**src/rtl/vm1_qirq_chain_pkg.sv**
```systemverilog
// Shared definitions for the Q-bus vectored-interrupt chain controller:
// handshake state codes and bus signal levels.
package vm1_qirq_chain_pkg;

    typedef enum logic [1:0] {
        ST_IDLE  = 2'd0,
        ST_ACKD  = 2'd1,
        ST_REPLY = 2'd2,
        ST_PASS  = 2'd3
    } qirq_state_t;

    localparam logic BUS_ASSERT  = 1'b0;
    localparam logic BUS_RELEASE = 1'b1;

endpackage

```
**src/rtl/vm1_qirq_chain_sync2.sv**
```systemverilog
// Two-flop synchroniser for asynchronous bus strobes.
// Resets to the released level so no false strobe follows reset.
module vm1_qirq_chain_sync2 #(
    parameter int            W    = 1,
    parameter logic [W-1:0]  INIT = '1
) (
    input  logic         clk,
    input  logic         rst,
    input  logic [W-1:0] d,
    output logic [W-1:0] q
);

    logic [W-1:0] meta;

    always_ff @(posedge clk) begin
        if (rst) begin
            meta <= INIT;
            q    <= INIT;
        end else begin
            meta <= d;
            q    <= meta;
        end
    end

endmodule

```
**src/rtl/vm1_qirq_chain.sv**
```systemverilog
// Q-bus vectored-interrupt controller: NCH request channels, one bus
// request, IAKI/IAKO daisy chain and vector read-out on the IACK DIN cycle.
module vm1_qirq_chain
    import vm1_qirq_chain_pkg::*;
#(
    parameter int             NCH  = 4,
    parameter int             RR   = 0,
    parameter logic [NCH-1:0] EDGE = '0,
    parameter int             VW   = 16
) (
    input  logic              CLK,
    input  logic              RST,
    input  logic [NCH-1:0]    REQ,
    input  logic [NCH*VW-1:0] VEC,
    output logic [NCH-1:0]    ACK,
    input  logic              nIAKI,
    input  logic              nDIN,
    input  logic              nSYNC,
    output logic              nVIRQ,
    output logic              nIAKO,
    output logic              nRPLY,
    output logic [VW-1:0]     DAT,
    output logic              DAT_OE
);

    localparam int PW = (NCH > 1) ? $clog2(NCH) : 1;

    logic iaki_s, din_s, sync_s, iack;

    vm1_qirq_chain_sync2 #(.W(1), .INIT(1'b1)) u_sync_iaki (
        .clk(CLK), .rst(RST), .d(nIAKI), .q(iaki_s)
    );
    vm1_qirq_chain_sync2 #(.W(1), .INIT(1'b1)) u_sync_din (
        .clk(CLK), .rst(RST), .d(nDIN), .q(din_s)
    );
    vm1_qirq_chain_sync2 #(.W(1), .INIT(1'b1)) u_sync_sync (
        .clk(CLK), .rst(RST), .d(nSYNC), .q(sync_s)
    );

    // First set request at or after base, wrapping at NCH-1.
    function automatic logic [PW-1:0] pick(
        input logic [NCH-1:0] p,
        input logic [PW-1:0]  base
    );
        logic found;
        int   idx;
        pick  = '0;
        found = 1'b0;
        for (int k = 0; k < NCH; k++) begin
            idx = (int'(base) + k) % NCH;
            if (!found && p[idx]) begin
                pick  = PW'(idx);
                found = 1'b1;
            end
        end
    endfunction

    qirq_state_t    state, state_nx;
    logic [PW-1:0]  w, w_nx, rr_ptr, rr_nx, win;
    logic [NCH-1:0] req_q, pend_e, pend, rise, ack_nx;
    logic [VW-1:0]  dat_nx;
    logic           oe_nx, rply_nx, iako_nx, virq_nx;

    // A served edge channel is masked during its ACK cycle; a new edge
    // in that same cycle still re-arms it.
    assign rise = REQ & ~req_q;
    assign pend = (EDGE & pend_e & ~ACK) | (~EDGE & REQ);
    assign iack = ~iaki_s & ~din_s & sync_s;
    assign win  = pick(pend, (RR != 0) ? rr_ptr : PW'(0));

    always_comb begin
        state_nx = state;
        w_nx     = w;
        rr_nx    = rr_ptr;
        dat_nx   = DAT;
        oe_nx    = DAT_OE;
        rply_nx  = nRPLY;
        iako_nx  = nIAKO;
        ack_nx   = '0;
        unique case (state)
            ST_IDLE: begin
                if (iack) begin
                    if (|pend) begin
                        w_nx     = win;
                        dat_nx   = VEC[int'(win)*VW +: VW];
                        oe_nx    = 1'b1;
                        state_nx = ST_ACKD;
                    end else begin
                        state_nx = ST_PASS;
                    end
                end
            end
            ST_ACKD: begin
                rply_nx  = BUS_ASSERT;
                state_nx = ST_REPLY;
            end
            ST_REPLY: begin
                if (din_s) begin
                    rply_nx   = BUS_RELEASE;
                    oe_nx     = 1'b0;
                    dat_nx    = '0;
                    ack_nx[w] = 1'b1;
                    if (RR != 0)
                        rr_nx = (w == PW'(NCH-1)) ? PW'(0) : w + PW'(1);
                    state_nx  = ST_IDLE;
                end
            end
            ST_PASS: begin
                if (iaki_s) begin
                    iako_nx  = BUS_RELEASE;
                    state_nx = ST_IDLE;
                end else begin
                    iako_nx  = BUS_ASSERT;
                end
            end
            default: state_nx = ST_IDLE;
        endcase
        virq_nx = ~|(pend & ~ack_nx)
                | (state_nx == ST_ACKD)
                | (state_nx == ST_REPLY);
    end

    always_ff @(posedge CLK) begin
        if (RST) begin
            state  <= ST_IDLE;
            w      <= '0;
            rr_ptr <= '0;
            req_q  <= REQ;
            pend_e <= '0;
            DAT    <= '0;
            DAT_OE <= 1'b0;
            nRPLY  <= BUS_RELEASE;
            nIAKO  <= BUS_RELEASE;
            nVIRQ  <= BUS_RELEASE;
            ACK    <= '0;
        end else begin
            state  <= state_nx;
            w      <= w_nx;
            rr_ptr <= rr_nx;
            req_q  <= REQ;
            pend_e <= EDGE & ((pend_e & ~ACK) | rise);
            DAT    <= dat_nx;
            DAT_OE <= oe_nx;
            nRPLY  <= rply_nx;
            nIAKO  <= iako_nx;
            nVIRQ  <= virq_nx;
            ACK    <= ack_nx;
        end
    end

endmodule

```
**config.mk**
```make
export PLATFORM = asap7
export DESIGN_NAME = vm1_qirq_chain
export DESIGN_NICKNAME = d
export VERILOG_FILES = /design/src/rtl/vm1_qirq_chain_pkg.sv /design/src/rtl/vm1_qirq_chain_sync2.sv /design/src/rtl/vm1_qirq_chain.sv
export SDC_FILE = /design/constraint.sdc
export NUM_CORES = 1
export LEC_CHECK = 0
export BUFFER_PORTS_ARGS = -buffer_cell BUFx4_ASAP7_75t_R
export CORE_AREA = 1.2 1.2 8.7 8.9
export CORNER = TC
export CTS_BUF_LIST = BUFx8_ASAP7_75t_R BUFx16f_ASAP7_75t_R
export DETAILED_ROUTE_END_ITERATION = 8
export DIE_AREA = 0 0 9.9 10.1
export GPL_TIMING_DRIVEN = 0
export PLACE_DENSITY = 0.94
export SETUP_SLACK_MARGIN = 5.0
export SYNTH_ARGS = -nofsm -noshare
export SYNTH_HDL_FRONTEND = slang
export SYNTH_SLANG_ARGS = --single-unit
```
**constraint.sdc**
```tcl
# times in ps, capacitances in fF
create_clock -name CLK -period 450 [get_ports CLK]
set_input_delay 22.5 -clock CLK [delete_from_list [all_inputs] [get_ports CLK]]
set_output_delay 22.5 -clock CLK [all_outputs]
set_load 2 [all_outputs]
```
**asap7_excerpts/config.mk**
```make
# From asap7/config.mk (excerpt)
# The design's config.mk overrides what is set with ?=.
export DONT_USE_CELLS          = *x1p*_ASAP7* *xp*_ASAP7*
export DONT_USE_CELLS          += SDF* ICG*
export PLACE_DENSITY ?= 0.60
export MIN_ROUTING_LAYER       ?= M2
export MIN_CLK_ROUTING_LAYER   ?= M4
export MAX_ROUTING_LAYER       ?= M7
```
**asap7_excerpts/tech.lef**
```lef
# From asap7/lef/asap7_tech_1x_201209.lef (excerpt)
LAYER M2
  TYPE ROUTING ;
  DIRECTION HORIZONTAL ;
  WIDTH 0.018 ;
  PITCH 0.045 0.036 ;
END M2
LAYER M3
  TYPE ROUTING ;
  DIRECTION VERTICAL ;
  PITCH 0.036 ;
  WIDTH 0.018 ;
END M3
LAYER M4
  TYPE ROUTING ;
  DIRECTION HORIZONTAL ;
  PITCH 0.048 ;
  WIDTH 0.024 ;
END M4
LAYER M5
  TYPE ROUTING ;
  DIRECTION VERTICAL ;
  PITCH 0.048 ;
  WIDTH 0.024 ;
END M5
LAYER M6
  TYPE ROUTING ;
  DIRECTION HORIZONTAL ;
  PITCH 0.064 ;
  WIDTH 0.032 ;
END M6
LAYER M7
  TYPE ROUTING ;
  DIRECTION VERTICAL ;
  PITCH 0.064 ;
  WIDTH 0.032 ;
  TYPE ROUTING ;
  DIRECTION VERTICAL ;
END M7
# From asap7/lef/asap7sc7p5t_28_R_1x_220121a.lef (excerpt)
SITE asap7sc7p5t
  CLASS CORE ;
  SIZE 0.054 BY 0.270 ;
END asap7sc7p5t
```
**asap7_excerpts/setRC.tcl**
```tcl
# From asap7/setRC.tcl (excerpt)
# kohm/um and fF/um, for estimates until the routed wires are extracted.
set_layer_rc -layer M2 -resistance 4.62311E-02 -capacitance 1.84542E-01
set_layer_rc -layer M3 -resistance 3.63251E-02 -capacitance 1.53955E-01
set_layer_rc -layer M4 -resistance 2.03083E-02 -capacitance 1.89434E-01
set_layer_rc -layer M5 -resistance 1.93005E-02 -capacitance 1.71593E-01
set_layer_rc -layer M6 -resistance 1.18619E-02 -capacitance 1.76146E-01
set_layer_rc -layer M7 -resistance 1.25311E-02 -capacitance 1.47030E-01
set_wire_rc -signal -resistance 3.23151E-02 -capacitance 1.73323E-01
set_wire_rc -clock -resistance 5.13971E-02 -capacitance 1.44549E-01
```
**asap7_excerpts/cells.lib**
```liberty
/* An excerpt, not the whole library; the values are those that the flow read. Cells: for some kinds
   of gate, the type with the most total area after synthesis of the first run. Some cells of the
   worst setup path after synthesis of the first run are included. Some of that path's arcs have
   their delay table, in full. All files have the units and conditions of the first. Other cells,
   attributes and tables are omitted. */
/* asap7/lib/NLDM/asap7sc7p5t_AO_RVT_TT_nldm_211120.lib.gz */
library (asap7sc7p5t_AO_RVT_TT_nldm_211120) {
  delay_model : table_lookup;
  capacitive_load_unit (1,ff);
  leakage_power_unit : "1pW";
  time_unit : "1ps";
  voltage_unit : "1V";
  input_threshold_pct_fall : 50;
  input_threshold_pct_rise : 50;
  nom_temperature : 25;
  nom_voltage : 0.7;
  output_threshold_pct_fall : 50;
  output_threshold_pct_rise : 50;
  slew_lower_threshold_pct_fall : 10;
  slew_lower_threshold_pct_rise : 10;
  slew_upper_threshold_pct_fall : 90;
  slew_upper_threshold_pct_rise : 90;
  operating_conditions (PVT_0P7V_25C) {
    process : 1;
    temperature : 25;
    voltage : 0.7;
  }
  cell (AO221x1_ASAP7_75t_R) {
    area : 0.1458;
    leakage_power () {
      value : 116.07;
    }
    pin (Y) {
      direction : output;
      function : "(A1 * A2) + (B1 * B2) + (C)";
      max_capacitance : 46.08;
    }
    pin (A1) {
      direction : input;
      capacitance : 0.47191;
    }
    pin (A2) {
      direction : input;
      capacitance : 0.437606;
    }
    pin (B1) {
      direction : input;
      capacitance : 0.517836;
    }
    pin (B2) {
      direction : input;
      capacitance : 0.484954;
    }
    pin (C) {
      direction : input;
      capacitance : 0.481658;
    }
  }
}
/* asap7/lib/NLDM/asap7sc7p5t_INVBUF_RVT_TT_nldm_220122.lib.gz */
library (asap7sc7p5t_INVBUF_RVT_TT_nldm_211120) {
  lu_table_template (delay_template_7x7_x1) {
    variable_1 : input_net_transition;
    variable_2 : total_output_net_capacitance;
  }
  cell (BUFx3_ASAP7_75t_R) {
    area : 0.08748;
    pin (Y) {
      direction : output;
      function : "A";
      max_capacitance : 92.16;
      timing () {
        related_pin : "A";
        timing_sense : positive_unate;
        timing_type : combinational;
        cell_rise (delay_template_7x7_x1) {
          index_1 ("5, 10, 20, 40, 80, 160, 320");
          index_2 ("1.44, 2.88, 5.76, 11.52, 23.04, 46.08, 92.16");
          values ( \
            "15.3359, 17.743, 21.9643, 29.8402, 45.2127, 75.7325, 136.685", \
            "17.108, 19.5031, 23.7218, 31.6066, 46.9681, 77.5072, 138.462", \
            "20.3993, 22.7706, 26.961, 34.7612, 50.1283, 80.6707, 141.619", \
            "25.6271, 28.069, 32.3295, 40.228, 55.5787, 85.9752, 146.954", \
            "32.6833, 35.2581, 39.5581, 47.4627, 62.842, 93.3083, 154.336", \
            "41.9449, 44.8229, 49.3642, 57.2867, 72.6131, 103.187, 164.469", \
            "53.6869, 56.99, 62.0785, 70.2437, 85.4655, 115.86, 176.886" \
          );
        }
      }
    }
    pin (A) {
      direction : input;
      capacitance : 0.62959;
    }
  }
}
/* asap7/lib/NLDM/asap7sc7p5t_OA_RVT_TT_nldm_211120.lib.gz */
library (asap7sc7p5t_OA_RVT_TT_nldm_211120) {
  cell (OA21x2_ASAP7_75t_R) {
    area : 0.10206;
    leakage_power () {
      value : 177.822;
    }
    pin (Y) {
      direction : output;
      function : "(A1 * B) + (A2 * B)";
      max_capacitance : 92.16;
    }
    pin (A1) {
      direction : input;
      capacitance : 0.554684;
    }
    pin (A2) {
      direction : input;
      capacitance : 0.584891;
    }
    pin (B) {
      direction : input;
      capacitance : 0.572654;
    }
  }
}
/* asap7/lib/NLDM/asap7sc7p5t_SEQ_RVT_TT_nldm_220123.lib */
library (asap7sc7p5t_SEQ_RVT_TT_nldm_220123) {
  lu_table_template (delay_template_7x7) {
    variable_1 : input_net_transition;
    variable_2 : total_output_net_capacitance;
  }
  cell (DFFHQNx1_ASAP7_75t_R) {
    area : 0.2916;
    leakage_power () {
      value : 229.737;
    }
    pin (QN) {
      direction : output;
      function : "IQN";
      max_capacitance : 46.08;
      timing () {
        related_pin : "CLK";
        timing_sense : non_unate;
        timing_type : rising_edge;
        cell_rise (delay_template_7x7) {
          index_1 ("5, 10, 20, 40, 80, 160, 320");
          index_2 ("0.72, 1.44, 2.88, 5.76, 11.52, 23.04, 46.08");
          values ( \
            "46.8856, 51.7585, 59.6949, 73.0025, 96.6372, 142.289, 233.065", \
            "48.6113, 53.4897, 61.4278, 74.7336, 98.3684, 144.016, 234.801", \
            "51.8696, 56.7494, 64.6866, 77.9935, 101.628, 147.28, 238.056", \
            "57.2704, 62.1524, 70.0953, 83.3979, 107.046, 152.682, 243.462", \
            "64.7174, 69.5804, 77.5282, 90.8352, 114.478, 160.117, 250.894", \
            "74.8327, 79.7006, 87.6505, 100.964, 124.6, 170.263, 261.046", \
            "88.0252, 92.9301, 100.866, 114.184, 137.832, 183.475, 274.383" \
          );
        }
      }
    }
    pin (CLK) {
      direction : input;
      capacitance : 0.474736;
    }
    pin (D) {
      direction : input;
      capacitance : 0.558822;
    }
    ff (IQN,IQNN) {
      clocked_on : "CLK";
      next_state : "!D";
    }
  }
}
/* asap7/lib/NLDM/asap7sc7p5t_SIMPLE_RVT_TT_nldm_211120.lib.gz */
library (asap7sc7p5t_SIMPLE_RVT_TT_nldm_211120) {
  lu_table_template (delay_template_7x7_x1) {
    variable_1 : input_net_transition;
    variable_2 : total_output_net_capacitance;
  }
  cell (AND3x1_ASAP7_75t_R) {
    area : 0.08748;
    leakage_power () {
      value : 100.76;
    }
    pin (Y) {
      direction : output;
      function : "(A * B * C)";
      max_capacitance : 46.08;
    }
    pin (A) {
      direction : input;
      capacitance : 0.589755;
    }
    pin (B) {
      direction : input;
      capacitance : 0.553015;
    }
    pin (C) {
      direction : input;
      capacitance : 0.55229;
    }
  }
  cell (AND4x2_ASAP7_75t_R) {
    area : 0.11664;
    pin (Y) {
      direction : output;
      function : "(A * B * C * D)";
      max_capacitance : 92.16;
      timing () {
        related_pin : "D";
        timing_sense : positive_unate;
        timing_type : combinational;
        cell_rise (delay_template_7x7_x1) {
          index_1 ("5, 10, 20, 40, 80, 160, 320");
          index_2 ("1.44, 2.88, 5.76, 11.52, 23.04, 46.08, 92.16");
          values ( \
            "35.8505, 40.578, 48.2422, 61.3045, 85.008, 130.962, 222.242", \
            "36.7973, 41.5265, 49.1926, 62.25, 85.9679, 131.902, 223.204", \
            "38.3768, 43.1163, 50.7862, 63.8108, 87.5492, 133.474, 224.782", \
            "41.1233, 45.8647, 53.5304, 66.5507, 90.2884, 136.222, 227.52", \
            "45.4448, 50.3057, 58.1236, 71.3448, 95.1587, 141.118, 232.412", \
            "51.8977, 56.9762, 64.9899, 78.3974, 102.398, 148.633, 239.911", \
            "61.5785, 66.982, 75.4104, 89.1755, 113.499, 159.835, 251.369" \
          );
        }
      }
    }
    pin (A) {
      direction : input;
      capacitance : 0.594102;
    }
    pin (B) {
      direction : input;
      capacitance : 0.551155;
    }
    pin (C) {
      direction : input;
      capacitance : 0.548683;
    }
    pin (D) {
      direction : input;
      capacitance : 0.565816;
    }
  }
}
```
; ---- Cells and area after synthesis of the first run, for the excerpt's cell types
[synth_cell_usage]
columns = cell, n, total_area_um2
row1 = DFFHQNx1, 34, 9.914
row2 = OA21x2, 35, 3.572
row3 = AO221x1, 19, 2.770
row4 = AND3x1, 20, 1.750
row5 = BUFx3, 2, 0.175
row6 = AND4x2, 1, 0.117
row7 = other types (19), 126, 10.323
row8 = total, 237, 28.621

; ---- Slew, load and delay along the worst setup path after synthesis of the first run
; Ideal clock, no wire load.
[synth_launch]
kind = reg2reg
launch_clock_arrival_ps = 0.0
[synth_path_arcs]
columns = cell, arc, edges, in_slew_ps, fanout, output_load_fF, cell_delay_ps
row1 = DFFHQNx1, CLK->QN, rise->rise, 0.0, 7, 4.73, 66.5
row2 = AND2x2, A->Y, rise->rise, 52.3, 2, 1.14, 27.9
row3 = AND4x2, D->Y, rise->rise, 11.6, 7, 4.78, 46.8
row4 = AND3x1, B->Y, rise->rise, 31.7, 8, 4.04, 43.7
row5 = BUFx3, A->Y, rise->rise, 41.0, 10, 5.09, 31.5
row6 = AO32x2, A1->Y, rise->rise, 19.8, 1, 0.56, 29.2
[synth_capture]
arrival_time_ps = 245.7
required_time_ps = 429.7
path_slack_ps = 184.0

==> impl_results.md, run 1 <==
* Post-Syn Nets at 310
* Critical path capture point type: flip-flop
* GP Congestion at between 0.5 and 0.6
* Most used flip-flop cell after synthesis: DFFHQNx1
* Initial DRC count at 90
* Hold depth at 2
* Slew Viols, Final at 0
* Worst path arrival time at 328 ps
* Vias in the first global route at ~2500
* TritonCTS clock tree: done
* Detailed Place HPWL at 624.7 um
* Crit-path max FO at 10
* Fin crit period at 292.7 ps
* Slew margin rel. at 80.49%
* FF-to-FF path depth at 5
* Peak Freq at 3417 MHz
* Crit path kind: flip-flop to flip-flop
* Maximum clock insertion buffer count at 2
* Pleak at 39.56 nW
* WL final at 797 um
* Warnings from Yosys at 1
* Share of layout cells above drive strength 1 at 51.48%
* Setup Skew at 2.319 ps
* Synth unique cells at 25
* # setup viols final at 0
* CTS clk-pin slew, worst paths at 15 ps
* Die span in x at 9.900 um
* Post-CTS setup buffers at 0
* Area of the die at 99.99 um2
* Drt drc at 0
* Syn-to-layout area delta at 42.48%
* Worst-margin pin slew at 62.45 ps
* H-tree depth at 2
* GR Util All Layers at 9.568%
* Switching power at 0.00005041 W
* Clk network pwr share at 33.1%
* Final Util at 75.07%
* Hold_buf cts at 0
* Global-route wire length before repair at 1203 um
* Nets at 411
* Combinational cell fraction of total power at 23.4%
* Synth Cell Area at 28.62 um2
* DRT antenna net count at 0
* Sequential share of the synthesized area at 34.64%
* Switching Share at around a quarter
* Vias per Instance at between 7 and 8
* Ports at 97
* Final Cycle Share at 65.04%
* Commonest non-fill, non-tap cell in the layout: BUFx4
* Most frequent cells in the layout: BUFx4 (94), INVx1 (37), OA21x2 (35)
* Crit path launch type: flip-flop
* Port buffer count at 94
* Row count at 27
* Setup TNS at 0 ps
* CP required at 486 ps
* Gr ovfl total at 0
* Peak supply drop at 1960 uV
* Hold crit path type: input pin to flip-flop
* Cts bufs inserted at 5
* Diodes inserted at 0
* Die Y at 10.10 um
* Pint at 0.0001608 W
* DR pass1 iterations at 4
* Post_cts resized at 0
* CTS sink count at 34
* Clock latency on the worst-skew pair at 47 ps
* Post-synth ARST share at 0%
* Cells after synthesis at between 200 and 250
* Pwr/cell area at 5181 mW/mm2
* Routed vias at 2777
* Maximum number of pins on one net before global-route repair at 11
* Outcome: finished, final reports clean
* RSZ-0062 raised after global routing: no
* Register bit total from synthesis at 34
* CTS root buffer: BUFx8
* Max_cap viols at 0
* Sequential power share at 43.5%
* Drt wl/cell at 2.033 um
* Core area at around 54 um2
* Design Power at approximately 0.00021 W
* Initial Util at a little over half
* Syn Area/Cell at 0.1208 um2
* Endpoints failing hold at 0
## through the flow
step | setup slack (ps) | cell area, um2 | std cells | hold slack (ps)
floorplan | 184.0 | 28.62 | 237 | 32.62
global placement | 160.5 | 39.79 | 385 | 45.72
detailed placement | 157.2 | 39.79 | 385 | 46.40
CTS | 162.4 | 40.78 | 392 | 5.237
global route | 152.1 | 40.78 | 392 | 4.227
finish | 157.3 | 40.78 | 392 | 5.364
## path summary, 6_finish.rpt
kind | from | end | slack [ps]
min | nIAKI | u_sync_iaki.meta | 5
min reg2reg | u_sync_sync.meta | u_sync_sync.q | 45
max | u_sync_din.q | DAT[11] | 157
max reg2reg | u_sync_din.q | DAT[11] | 157
## synth_stat cells (5+ instances only)
| cell type | number | area [um2] |
|---|---|---|
| INVx1 | 37 | 1.618 |
| OA21x2 | 35 | 3.572 |
| DFFHQNx1 | 34 | 9.914 |
| AND3x1 | 20 | 1.750 |
| AO221x1 | 19 | 2.770 |
| OR3x1 | 19 | 1.662 |
| BUFx2 | 14 | 1.021 |
| AO32x2 | 9 | 1.181 |
| AO21x1 | 8 | 0.6998 |
| AO32x1 | 7 | 0.8165 |
| NAND2x1 | 5 | 0.4374 |
| OR2x2 | 5 | 0.4374 |
## sequential cells by signal (all words and copies together) (netlist names)
| signal | flops |
|---|---|
| u_sync_sync.meta | 1 |
| nIAKO | 1 |
| u_sync_iaki.q | 1 |
| u_sync_iaki.meta | 1 |
| DAT_OE | 1 |
| u_sync_din.q | 1 |
| u_sync_din.meta | 1 |
| ACK | 4 |
| state | 2 |
| DAT | 16 |
| u_sync_sync.q | 1 |
| nVIRQ | 1 |
| w | 2 |
| nRPLY | 1 |
## power groups by stage
| stage | sequential [W] | combinational (W) | clock [W] |
|---|---|---|---|
| 3_5_place_dp | 0.0000947 | 0.0000489 | 0 |
| 3_3_place_gp | 0.0000947 | 0.0000484 | 0 |
| 6_report | 0.0000920 | 0.0000494 | 0.0000699 |
| 5_1_grt | 0.0000920 | 0.0000512 | 0.0000731 |
| 4_1_cts | 0.0000921 | 0.0000491 | 0.0000702 |
| 2_1_floorplan | 0.0000946 | 0.0000280 | 0 |
## metal layers
metal	global-route usage, %	wire [um]	vias up
M6	0	0	0
M3	18.82	363	247
M1	-	-	1067
M2	20.22	282	1412
M7	0	0	-
M5	3.930	54	0
M4	3.750	97	51
## layout make-up
| cell class | count | area [um2] |
|---|---|---|
| Clock inverter | 2 | 0.1166 |
| Clock buffer | 5 | 0.8748 |
| Buffer | 18 | 1.487 |
| Tap cell | 54 | 1.575 |
| Sequential cell | 34 | 9.914 |
| Timing Repair Buffer | 94 | 9.594 |
| Fill cell | 281 | 13.54 |
| Inverter | 37 | 1.618 |
| Multi-Input combinational cell | 148 | 15.60 |
## cells by family after synthesis
family	count (synthesis)	synth area share [%]
simple gates	63	19.97
buf+inv	55	10.85
compound gates	85	34.54
flops	34	34.64
## worst max-delay path, cell delays in order, from the launching register on
cell      delay (ps)
DFFHQNx1          76
AND2x2            30
AND4x2            49
AND3x1            52
BUFx3             37
AO32x2            32
Power figures use the tool's default switching activity.
==> run 2, diff against run 1 <==
--- a/config.mk
+++ b/config.mk
@@ -6,13 +6,13 @@
 export NUM_CORES = 1
 export LEC_CHECK = 0
 export BUFFER_PORTS_ARGS = -buffer_cell BUFx4_ASAP7_75t_R
-export CORE_AREA = 1.2 1.2 8.7 8.9
+export CORE_AREA = 1.2 1.2 9 9.2
 export CORNER = TC
 export CTS_BUF_LIST = BUFx8_ASAP7_75t_R BUFx16f_ASAP7_75t_R
 export DETAILED_ROUTE_END_ITERATION = 8
-export DIE_AREA = 0 0 9.9 10.1
+export DIE_AREA = 0 0 10.2 10.4
 export GPL_TIMING_DRIVEN = 0
-export PLACE_DENSITY = 0.94
+export PLACE_DENSITY = 0.89
 export SETUP_SLACK_MARGIN = 5.0
 export SYNTH_ARGS = -nofsm -noshare
 export SYNTH_HDL_FRONTEND = slang
==> constraint.sdc (replaced) <==
# times in ps, capacitances in fF
create_clock -name CLK -period 290 [get_ports CLK]
set_input_delay 14.5 -clock CLK [delete_from_list [all_inputs] [get_ports CLK]]
set_output_delay 14.5 -clock CLK [all_outputs]
set_load 2 [all_outputs]
==> impl_results.md, run 2 (synthesis results as in run 1) <==
* Most frequent cells in the layout: BUFx4 (94), INVx1 (39), OA21x2 (35) (was BUFx4 (94), INVx1 (37), OA21x2 (35))
* CTS clk-pin slew, worst paths at 14 ps (was 15 ps)
* Maximum number of pins on one net before global-route repair at 11 (unchanged)
* Worst path arrival time at 307 ps (was 328 ps)
* Row count at 29 (was 27)
* GP Congestion at 0.5692 (unchanged)
* Pint at 0.0002497 W (was 0.0001608 W)
* WL final at 804 um (was 797 um)
* R2R Setup Slk at 18 ps (was 157 ps)
* Top reg by flops: DAT (unchanged)
* Die span in x at 10.20 um (was 9.900 um)
* Cts bufs inserted at 5 (unchanged)
* Crit path launch type: flip-flop (unchanged)
* Maximum clock insertion buffer count at 2 (unchanged)
* Final Cycle Share at 93.77% (was 65.04%)
* RSZ-0062 raised after global routing: no (unchanged)
* Max_cap viols at 0 (unchanged)
* CTS sink count at 34 (unchanged)
* Final Cell Area at 41.12 um2 (was 40.78 um2)
* Crit path kind: flip-flop to flip-flop (unchanged)
* Ports at 97 (unchanged)
* GR Util All Layers at 9.107% (was 9.568%)
* Nets at 414 (was 411)
* Slew Viols, Final at 0 (unchanged)
* Drt drc at 0 (unchanged)
* Die Y at 10.40 um (was 10.10 um)
* Vias in the first global route at 2644 (was 2516)
* Routed vias at 2768 (was 2777)
* Reg-to-Reg Start: u_sync_din.q (unchanged)
* Post-CTS setup buffers at 0 (unchanged)
* Port buffer count at 94 (unchanged)
* Area of the die at 106.1 um2 (was 99.99 um2)
* CP required at 325 ps (was 486 ps)
* Sequential power share at 43.8% (was 43.5%)
* Critical path capture point type: flip-flop (unchanged)
* Setup Skew at 2.094 ps (was 2.319 ps)
* Pwr/cell area at 7939 mW/mm2 (was 5181 mW/mm2)
* Core area at 60.46 um2 (was 54.33 um2)
* FF+latch area at 9.929 um2 (was 9.914 um2)
* Hold crit path type: input pin to flip-flop (unchanged)
* Placement Cell Area at 39.91 um2 (was 39.79 um2)
* Detailed Place HPWL at 627.5 um (was 624.7 um)
* R2R Path End: DAT[11] (unchanged)
* Filler cell count at 323 (was 281)
* Hold Crit Endpoint: nVIRQ (was u_sync_iaki.meta)
* DRT antenna net count at 0 (unchanged)
* Clock latency on the worst-skew pair at 47 ps (about the same)
* Slew margin rel. at 81.07% (was 80.49%)
* Crit-path max FO at 10 (unchanged)
* Endpoints failing hold at 0 (unchanged)
* Share of layout cells above drive strength 1 at 51.91% (was 51.48%)
* Initial Util at 47.34% (was 52.68%)
* Drt wl/cell at 2.015 um (was 2.033 um)
* Hold wc startpoint: REQ[1] (was nIAKI)
* Global-route wire length before repair at 1229 um (was 1203 um)
* Final Non-Filler Cells at 399 (was 392)
* Diodes inserted at 0 (unchanged)
* Peak Freq at 3677 MHz (was 3417 MHz)
* # setup viols final at 0 (unchanged)
* Pleak at 39.81 nW (was 39.56 nW)
* Outcome: finished, final reports clean (unchanged)
* Clk network pwr share at 32.6% (was 33.1%)
* Syn-to-layout area delta at 43.66% (was 42.48%)
* Biggest regs: DAT: 16 flops, ACK: 4 flops (unchanged)
* Fin crit period at 271.9 ps (was 292.7 ps)
* Commonest non-fill, non-tap cell in the layout: BUFx4 (unchanged)
* Area occupied by multi-input gates at 15.62 um2 (was 15.60 um2)
* H-tree depth at 2 (unchanged)
* Worst-margin pin slew at 60.56 ps (was 62.45 ps)
* Cells after DPL at 389 (was 385)
* Hold depth at 3 (was 2)
* Peak supply drop at 3080 uV (was 1960 uV)
* Initial DRC count at 91 (was 90)
* Vias per Instance at 6.937 (was 7.084)
* Final Util at 68.00% (was 75.07%)
* DR pass1 iterations at 4 (unchanged)
* WHS at 9.404 ps (was 5.364 ps)
* TritonCTS clock tree: done (unchanged)
* Switching power at 0.00007667 W (was 0.00005041 W)
* Max reg flops at 16 (unchanged)
* Switching Share at 23.49% (was 23.86%)
* Combinational cell fraction of total power at 23.6% (was 23.4%)
* Gr ovfl total at 0 (unchanged)
* CTS root buffer: BUFx8 (unchanged)
* FF-to-FF path depth at 5 (unchanged)
[run 2: cell types whose count changed in the layout (fill, tap and decap cells not counted), sizes merged]
cell and change:
BUF +3
[run 2: worst max-delay path by stage]
stage                 start       to  slack (ps)
4_1_cts        u_sync_din.q  DAT[14]          10
3_5_place_dp   u_sync_din.q  DAT[14]          -2
3_3_place_gp   u_sync_din.q  DAT[14]         0.7
2_1_floorplan  u_sync_din.q   DAT[0]          24
6_report       u_sync_din.q  DAT[11]          18
5_1_grt            state[0]  DAT[14]          13
[run 2: cell type report]
type	instances	share of cell area (%)
multi-input cells	148	37.98
clock inverters	2	0.2128
well taps	58	4.113
plain buffers	18	3.617
flip-flops and latches	34	24.15
clock buffers	5	2.128
inverters	37	3.936
repair buffers	97	23.87
[run 2: metal layers]
| metal | track usage [%] | vias up | routed length (um) |
|---|---|---|---|
| M1 | - | 1073 | - |
| M2 | 19.27 | 1402 | 272 |
| M3 | 17.86 | 240 | 362 |
| M4 | 3.206 | 53 | 113 |
| M5 | 4.162 | 0 | 56 |
| M6 | 0 | 0 | 0 |
| M7 | 0 | - | 0 |
[run 2: power groups by stage]
stage / Clock [W] / Combinational (W) / Sequential (W)
floorplan: 0 / 0.0000434 / 0.000147
global placement: 0 / 0.0000753 / 0.000147
detailed placement: 0 / 0.0000759 / 0.000147
CTS: 0.000108 / 0.0000768 / 0.000143
global route: 0.000111 / 0.0000801 / 0.000143
finish: 0.000106 / 0.0000771 / 0.000143
[run 2: worst max-delay path, stage by stage (launching register included)]
cell,delay [ps]
DFFHQNx2,71
AND2x2,27
AND4x2,49
AND3x2,46
BUFx3,33
AO32x2,32
[run 2: through the flow]
| stage | power (W) | TNS [ps] | worst slack [ps] |
|---|---|---|---|
| after floorplan | 0.0001902 | 0 | 23.96 |
| after global placement | 0.0002223 | 0 | 0.6531 |
| after detailed placement | 0.0002230 | -11.60 | -1.856 |
| after CTS | 0.0003274 | 0 | 10.19 |
| after global routing | 0.0003336 | 0 | 13.31 |
| final | 0.0003264 | 0 | 18.06 |
[run 2: timing repair]
item | 4_1_cts | 5_1_grt
gates cloned | 0 | 0
hold buffers | 3 | 0
hold endpoints to repair | 3 | 0
endpoints found under the setup margin | 8 | 8
resized for setup | 1 | 1
==> run 3, diff against run 2 <==
--- a/config.mk
+++ b/config.mk
@@ -12,8 +12,9 @@
 export DETAILED_ROUTE_END_ITERATION = 8
 export DIE_AREA = 0 0 10.2 10.4
 export GPL_TIMING_DRIVEN = 0
-export PLACE_DENSITY = 0.89
+export PLACE_DENSITY = 0.8
 export SETUP_SLACK_MARGIN = 5.0
+export SLEW_MARGIN = 40
 export SYNTH_ARGS = -nofsm -noshare
 export SYNTH_HDL_FRONTEND = slang
 export SYNTH_SLANG_ARGS = --single-unit
==> impl_results.md, run 3 (synthesis results as in run 1) <==
* GR Util All Layers at 8.949% (was 9.107%)
* Clock latency on the worst-skew pair at 48 ps (was 47 ps)
* Setup TNS at 0 ps (unchanged)
* Most frequent cells in the layout: BUFx4 (94), INVx1 (37), OA21x2 (35) (was BUFx4 (94), INVx1 (39), OA21x2 (35))
* WHS at 7.435 ps (was 9.404 ps)
* Crit path kind: flip-flop to flip-flop (unchanged)
* Share of layout cells above drive strength 1 at 52.63% (was 51.91%)
* Peak supply drop at 2327 uV (was 3080 uV)
* Maximum number of pins on one net before global-route repair at 12 (was 11)
* R2R Path End: DAT[10] (was DAT[11])
* DRT antenna net count at 0 (unchanged)
* Final Cycle Share at 93.50% (was 93.77%)
* FF-to-FF path depth at 5 (unchanged)
* Worst path arrival time at 307 ps (about the same)
* GP Congestion at 0.5763 (was 0.5692)
* Global-route wire length before repair at 1211 um (was 1229 um)
* Detailed Place HPWL at 608.2 um (was 627.5 um)
* Final Non-Filler Cells at 400 (was 399)
* Vias per Instance at 6.815 (was 6.937)
* Hold Crit Endpoint: u_sync_iaki.q (was nVIRQ)
* Peak Freq at 3688 MHz (was 3677 MHz)
* # setup viols final at 0 (unchanged)
* Vias in the first global route at 2549 (was 2644)
* Setup Skew at 2.647 ps (was 2.094 ps)
* Area of the die at 106.1 um2 (unchanged)
* H-tree depth at 2 (unchanged)
* Fin crit period at 271.2 ps (was 271.9 ps)
* CTS clk-pin slew, worst paths at 16 ps (was 14 ps)
* CTS root buffer: BUFx8 (unchanged)
* Initial Util at 47.34% (unchanged)
* Ports at 97 (unchanged)
* Port buffer count at 94 (unchanged)
* CTS sink count at 34 (unchanged)
* Cells after DPL at 389 (unchanged)
* Critical path capture point type: flip-flop (unchanged)
* Die span in x at 10.20 um (unchanged)
* Place WS at -2.128 ps (was -1.856 ps)
* Reg-to-Reg Start: state[0] (was u_sync_din.q)
* R2R Setup Slk at 19 ps (was 18 ps)
* Slew Viols, Final at 0 (unchanged)
* Initial DRC count at 66 (was 91)
* CP required at 326 ps (was 325 ps)
* Slew margin rel. at 82.02% (was 81.07%)
* Die Y at 10.40 um (unchanged)
* Syn-to-layout area delta at 44.01% (was 43.66%)
* CP startpoint: state[0] (was u_sync_din.q)
* Row count at 29 (unchanged)
* Hold wc startpoint: RST (was REQ[1])
* Max_cap viols at 0 (unchanged)
* TritonCTS clock tree: done (unchanged)
* DR pass1 iterations at 4 (unchanged)
* Gr ovfl total at 0 (unchanged)
* Nets at 414 (unchanged)
* Post-CTS setup buffers at 0 (unchanged)
* RSZ-0062 raised after global routing: no (unchanged)
* Cts bufs inserted at 5 (unchanged)
* Filler cell count at 337 (was 323)
* Diodes inserted at 0 (unchanged)
* Drt wl/cell at 1.958 um (was 2.015 um)
* Top reg by flops: DAT (unchanged)
* Outcome: finished, final reports clean (unchanged)
* Drt drc at 0 (unchanged)
* Pleak at 39.94 nW (was 39.81 nW)
* Worst-margin pin slew at 57.54 ps (was 60.56 ps)
* WL final at 783 um (was 804 um)
* Routed vias at 2726 (was 2768)
* Core area at 60.46 um2 (unchanged)
* Final WS setup at 18.84 ps (was 18.06 ps)
* Endpoints failing hold at 0 (unchanged)
* Maximum clock insertion buffer count at 2 (unchanged)
* Commonest non-fill, non-tap cell in the layout: BUFx4 (unchanged)
* Pwr/cell area at 8062 mW/mm2 (was 7939 mW/mm2)
* Hold depth at 3 (unchanged)
* Biggest regs: DAT: 16 flops, ACK: 4 flops (unchanged)
* Crit path launch type: flip-flop (unchanged)
* Max reg flops at 16 (unchanged)
* Hold crit path type: input pin to flip-flop (unchanged)
* Crit-path max FO at 10 (unchanged)
==> run 3: worst max path at each step <==
stage / to / depth (start not counted) / slack (ps)
floorplan: DAT[0] / 5 / 24
global placement: DAT[11] / 5 / -2
detailed placement: DAT[11] / 5 / -2
CTS: DAT[1] / 5 / 10
global route: DAT[1] / 5 / 10
finish: DAT[10] / 5 / 19
==> run 3: report_power, final <==
group / total, W / switching (W) / leakage [nW] / internal [W]
Clock: 0.000113 / 0.0000513 / 1.37 / 0.0000617
Combinational: 0.0000767 / 0.0000285 / 31.1 / 0.0000482
Sequential: 0.000143 / 0.00000127 / 7.50 / 0.000141
Total: 0.000332 / 0.0000810 / 39.9 / 0.000251
==> run 3: critical path, cell delays in order (launching register included) <==
cell,delay [ps]
DFFHQNx1,68
AND2x2,30
AND4x2,49
AND3x2,45
BUFx3,32
AO32x2,32
==> run 3: layout make-up <==
| class | count | area (um2) | share of cell area (%) |
|---|---|---|---|
| multi-input cells | 148 | 15.62 | 37.88 |
| plain buffers | 18 | 1.487 | 3.608 |
| clock buffers | 5 | 0.8748 | 2.122 |
| flip-flops and latches | 34 | 9.929 | 24.09 |
| well taps | 58 | 1.691 | 4.103 |
| inverters | 37 | 1.618 | 3.926 |
| clock inverters | 3 | 0.1895 | 0.4599 |
| repair buffers | 97 | 9.812 | 23.81 |
==> run 3: per-layer routing <==
metal	vias up	track usage, %	routed length (um)
M4	47	3.870	115
M1	1074	-	-
M6	0	0	0
M5	0	3.501	46
M2	1393	19.73	266
M7	-	0	0
M3	212	16.82	353
==> run 3: what timing repair did <==
item                                    in CTS  in global routing
resized for setup                            1                  1
endpoints found under the hold margin        3                  0
endpoints found under the setup margin       8                  9
hold buffers                                 3                  0
==> run 3: metrics by stage <==
stage / instance area (um2) / utilization (%) / power (W)
3_5_place_dp: 39.91 / 66.00 / 0.0002229
4_1_cts: 41.20 / 68.15 / 0.0003340
3_3_place_gp: 39.91 / 66.00 / 0.0002224
5_1_grt: 41.22 / 68.17 / 0.0003411
2_1_floorplan: 28.62 / - / 0.0001902
6_report: 41.22 / 68.17 / 0.0003323
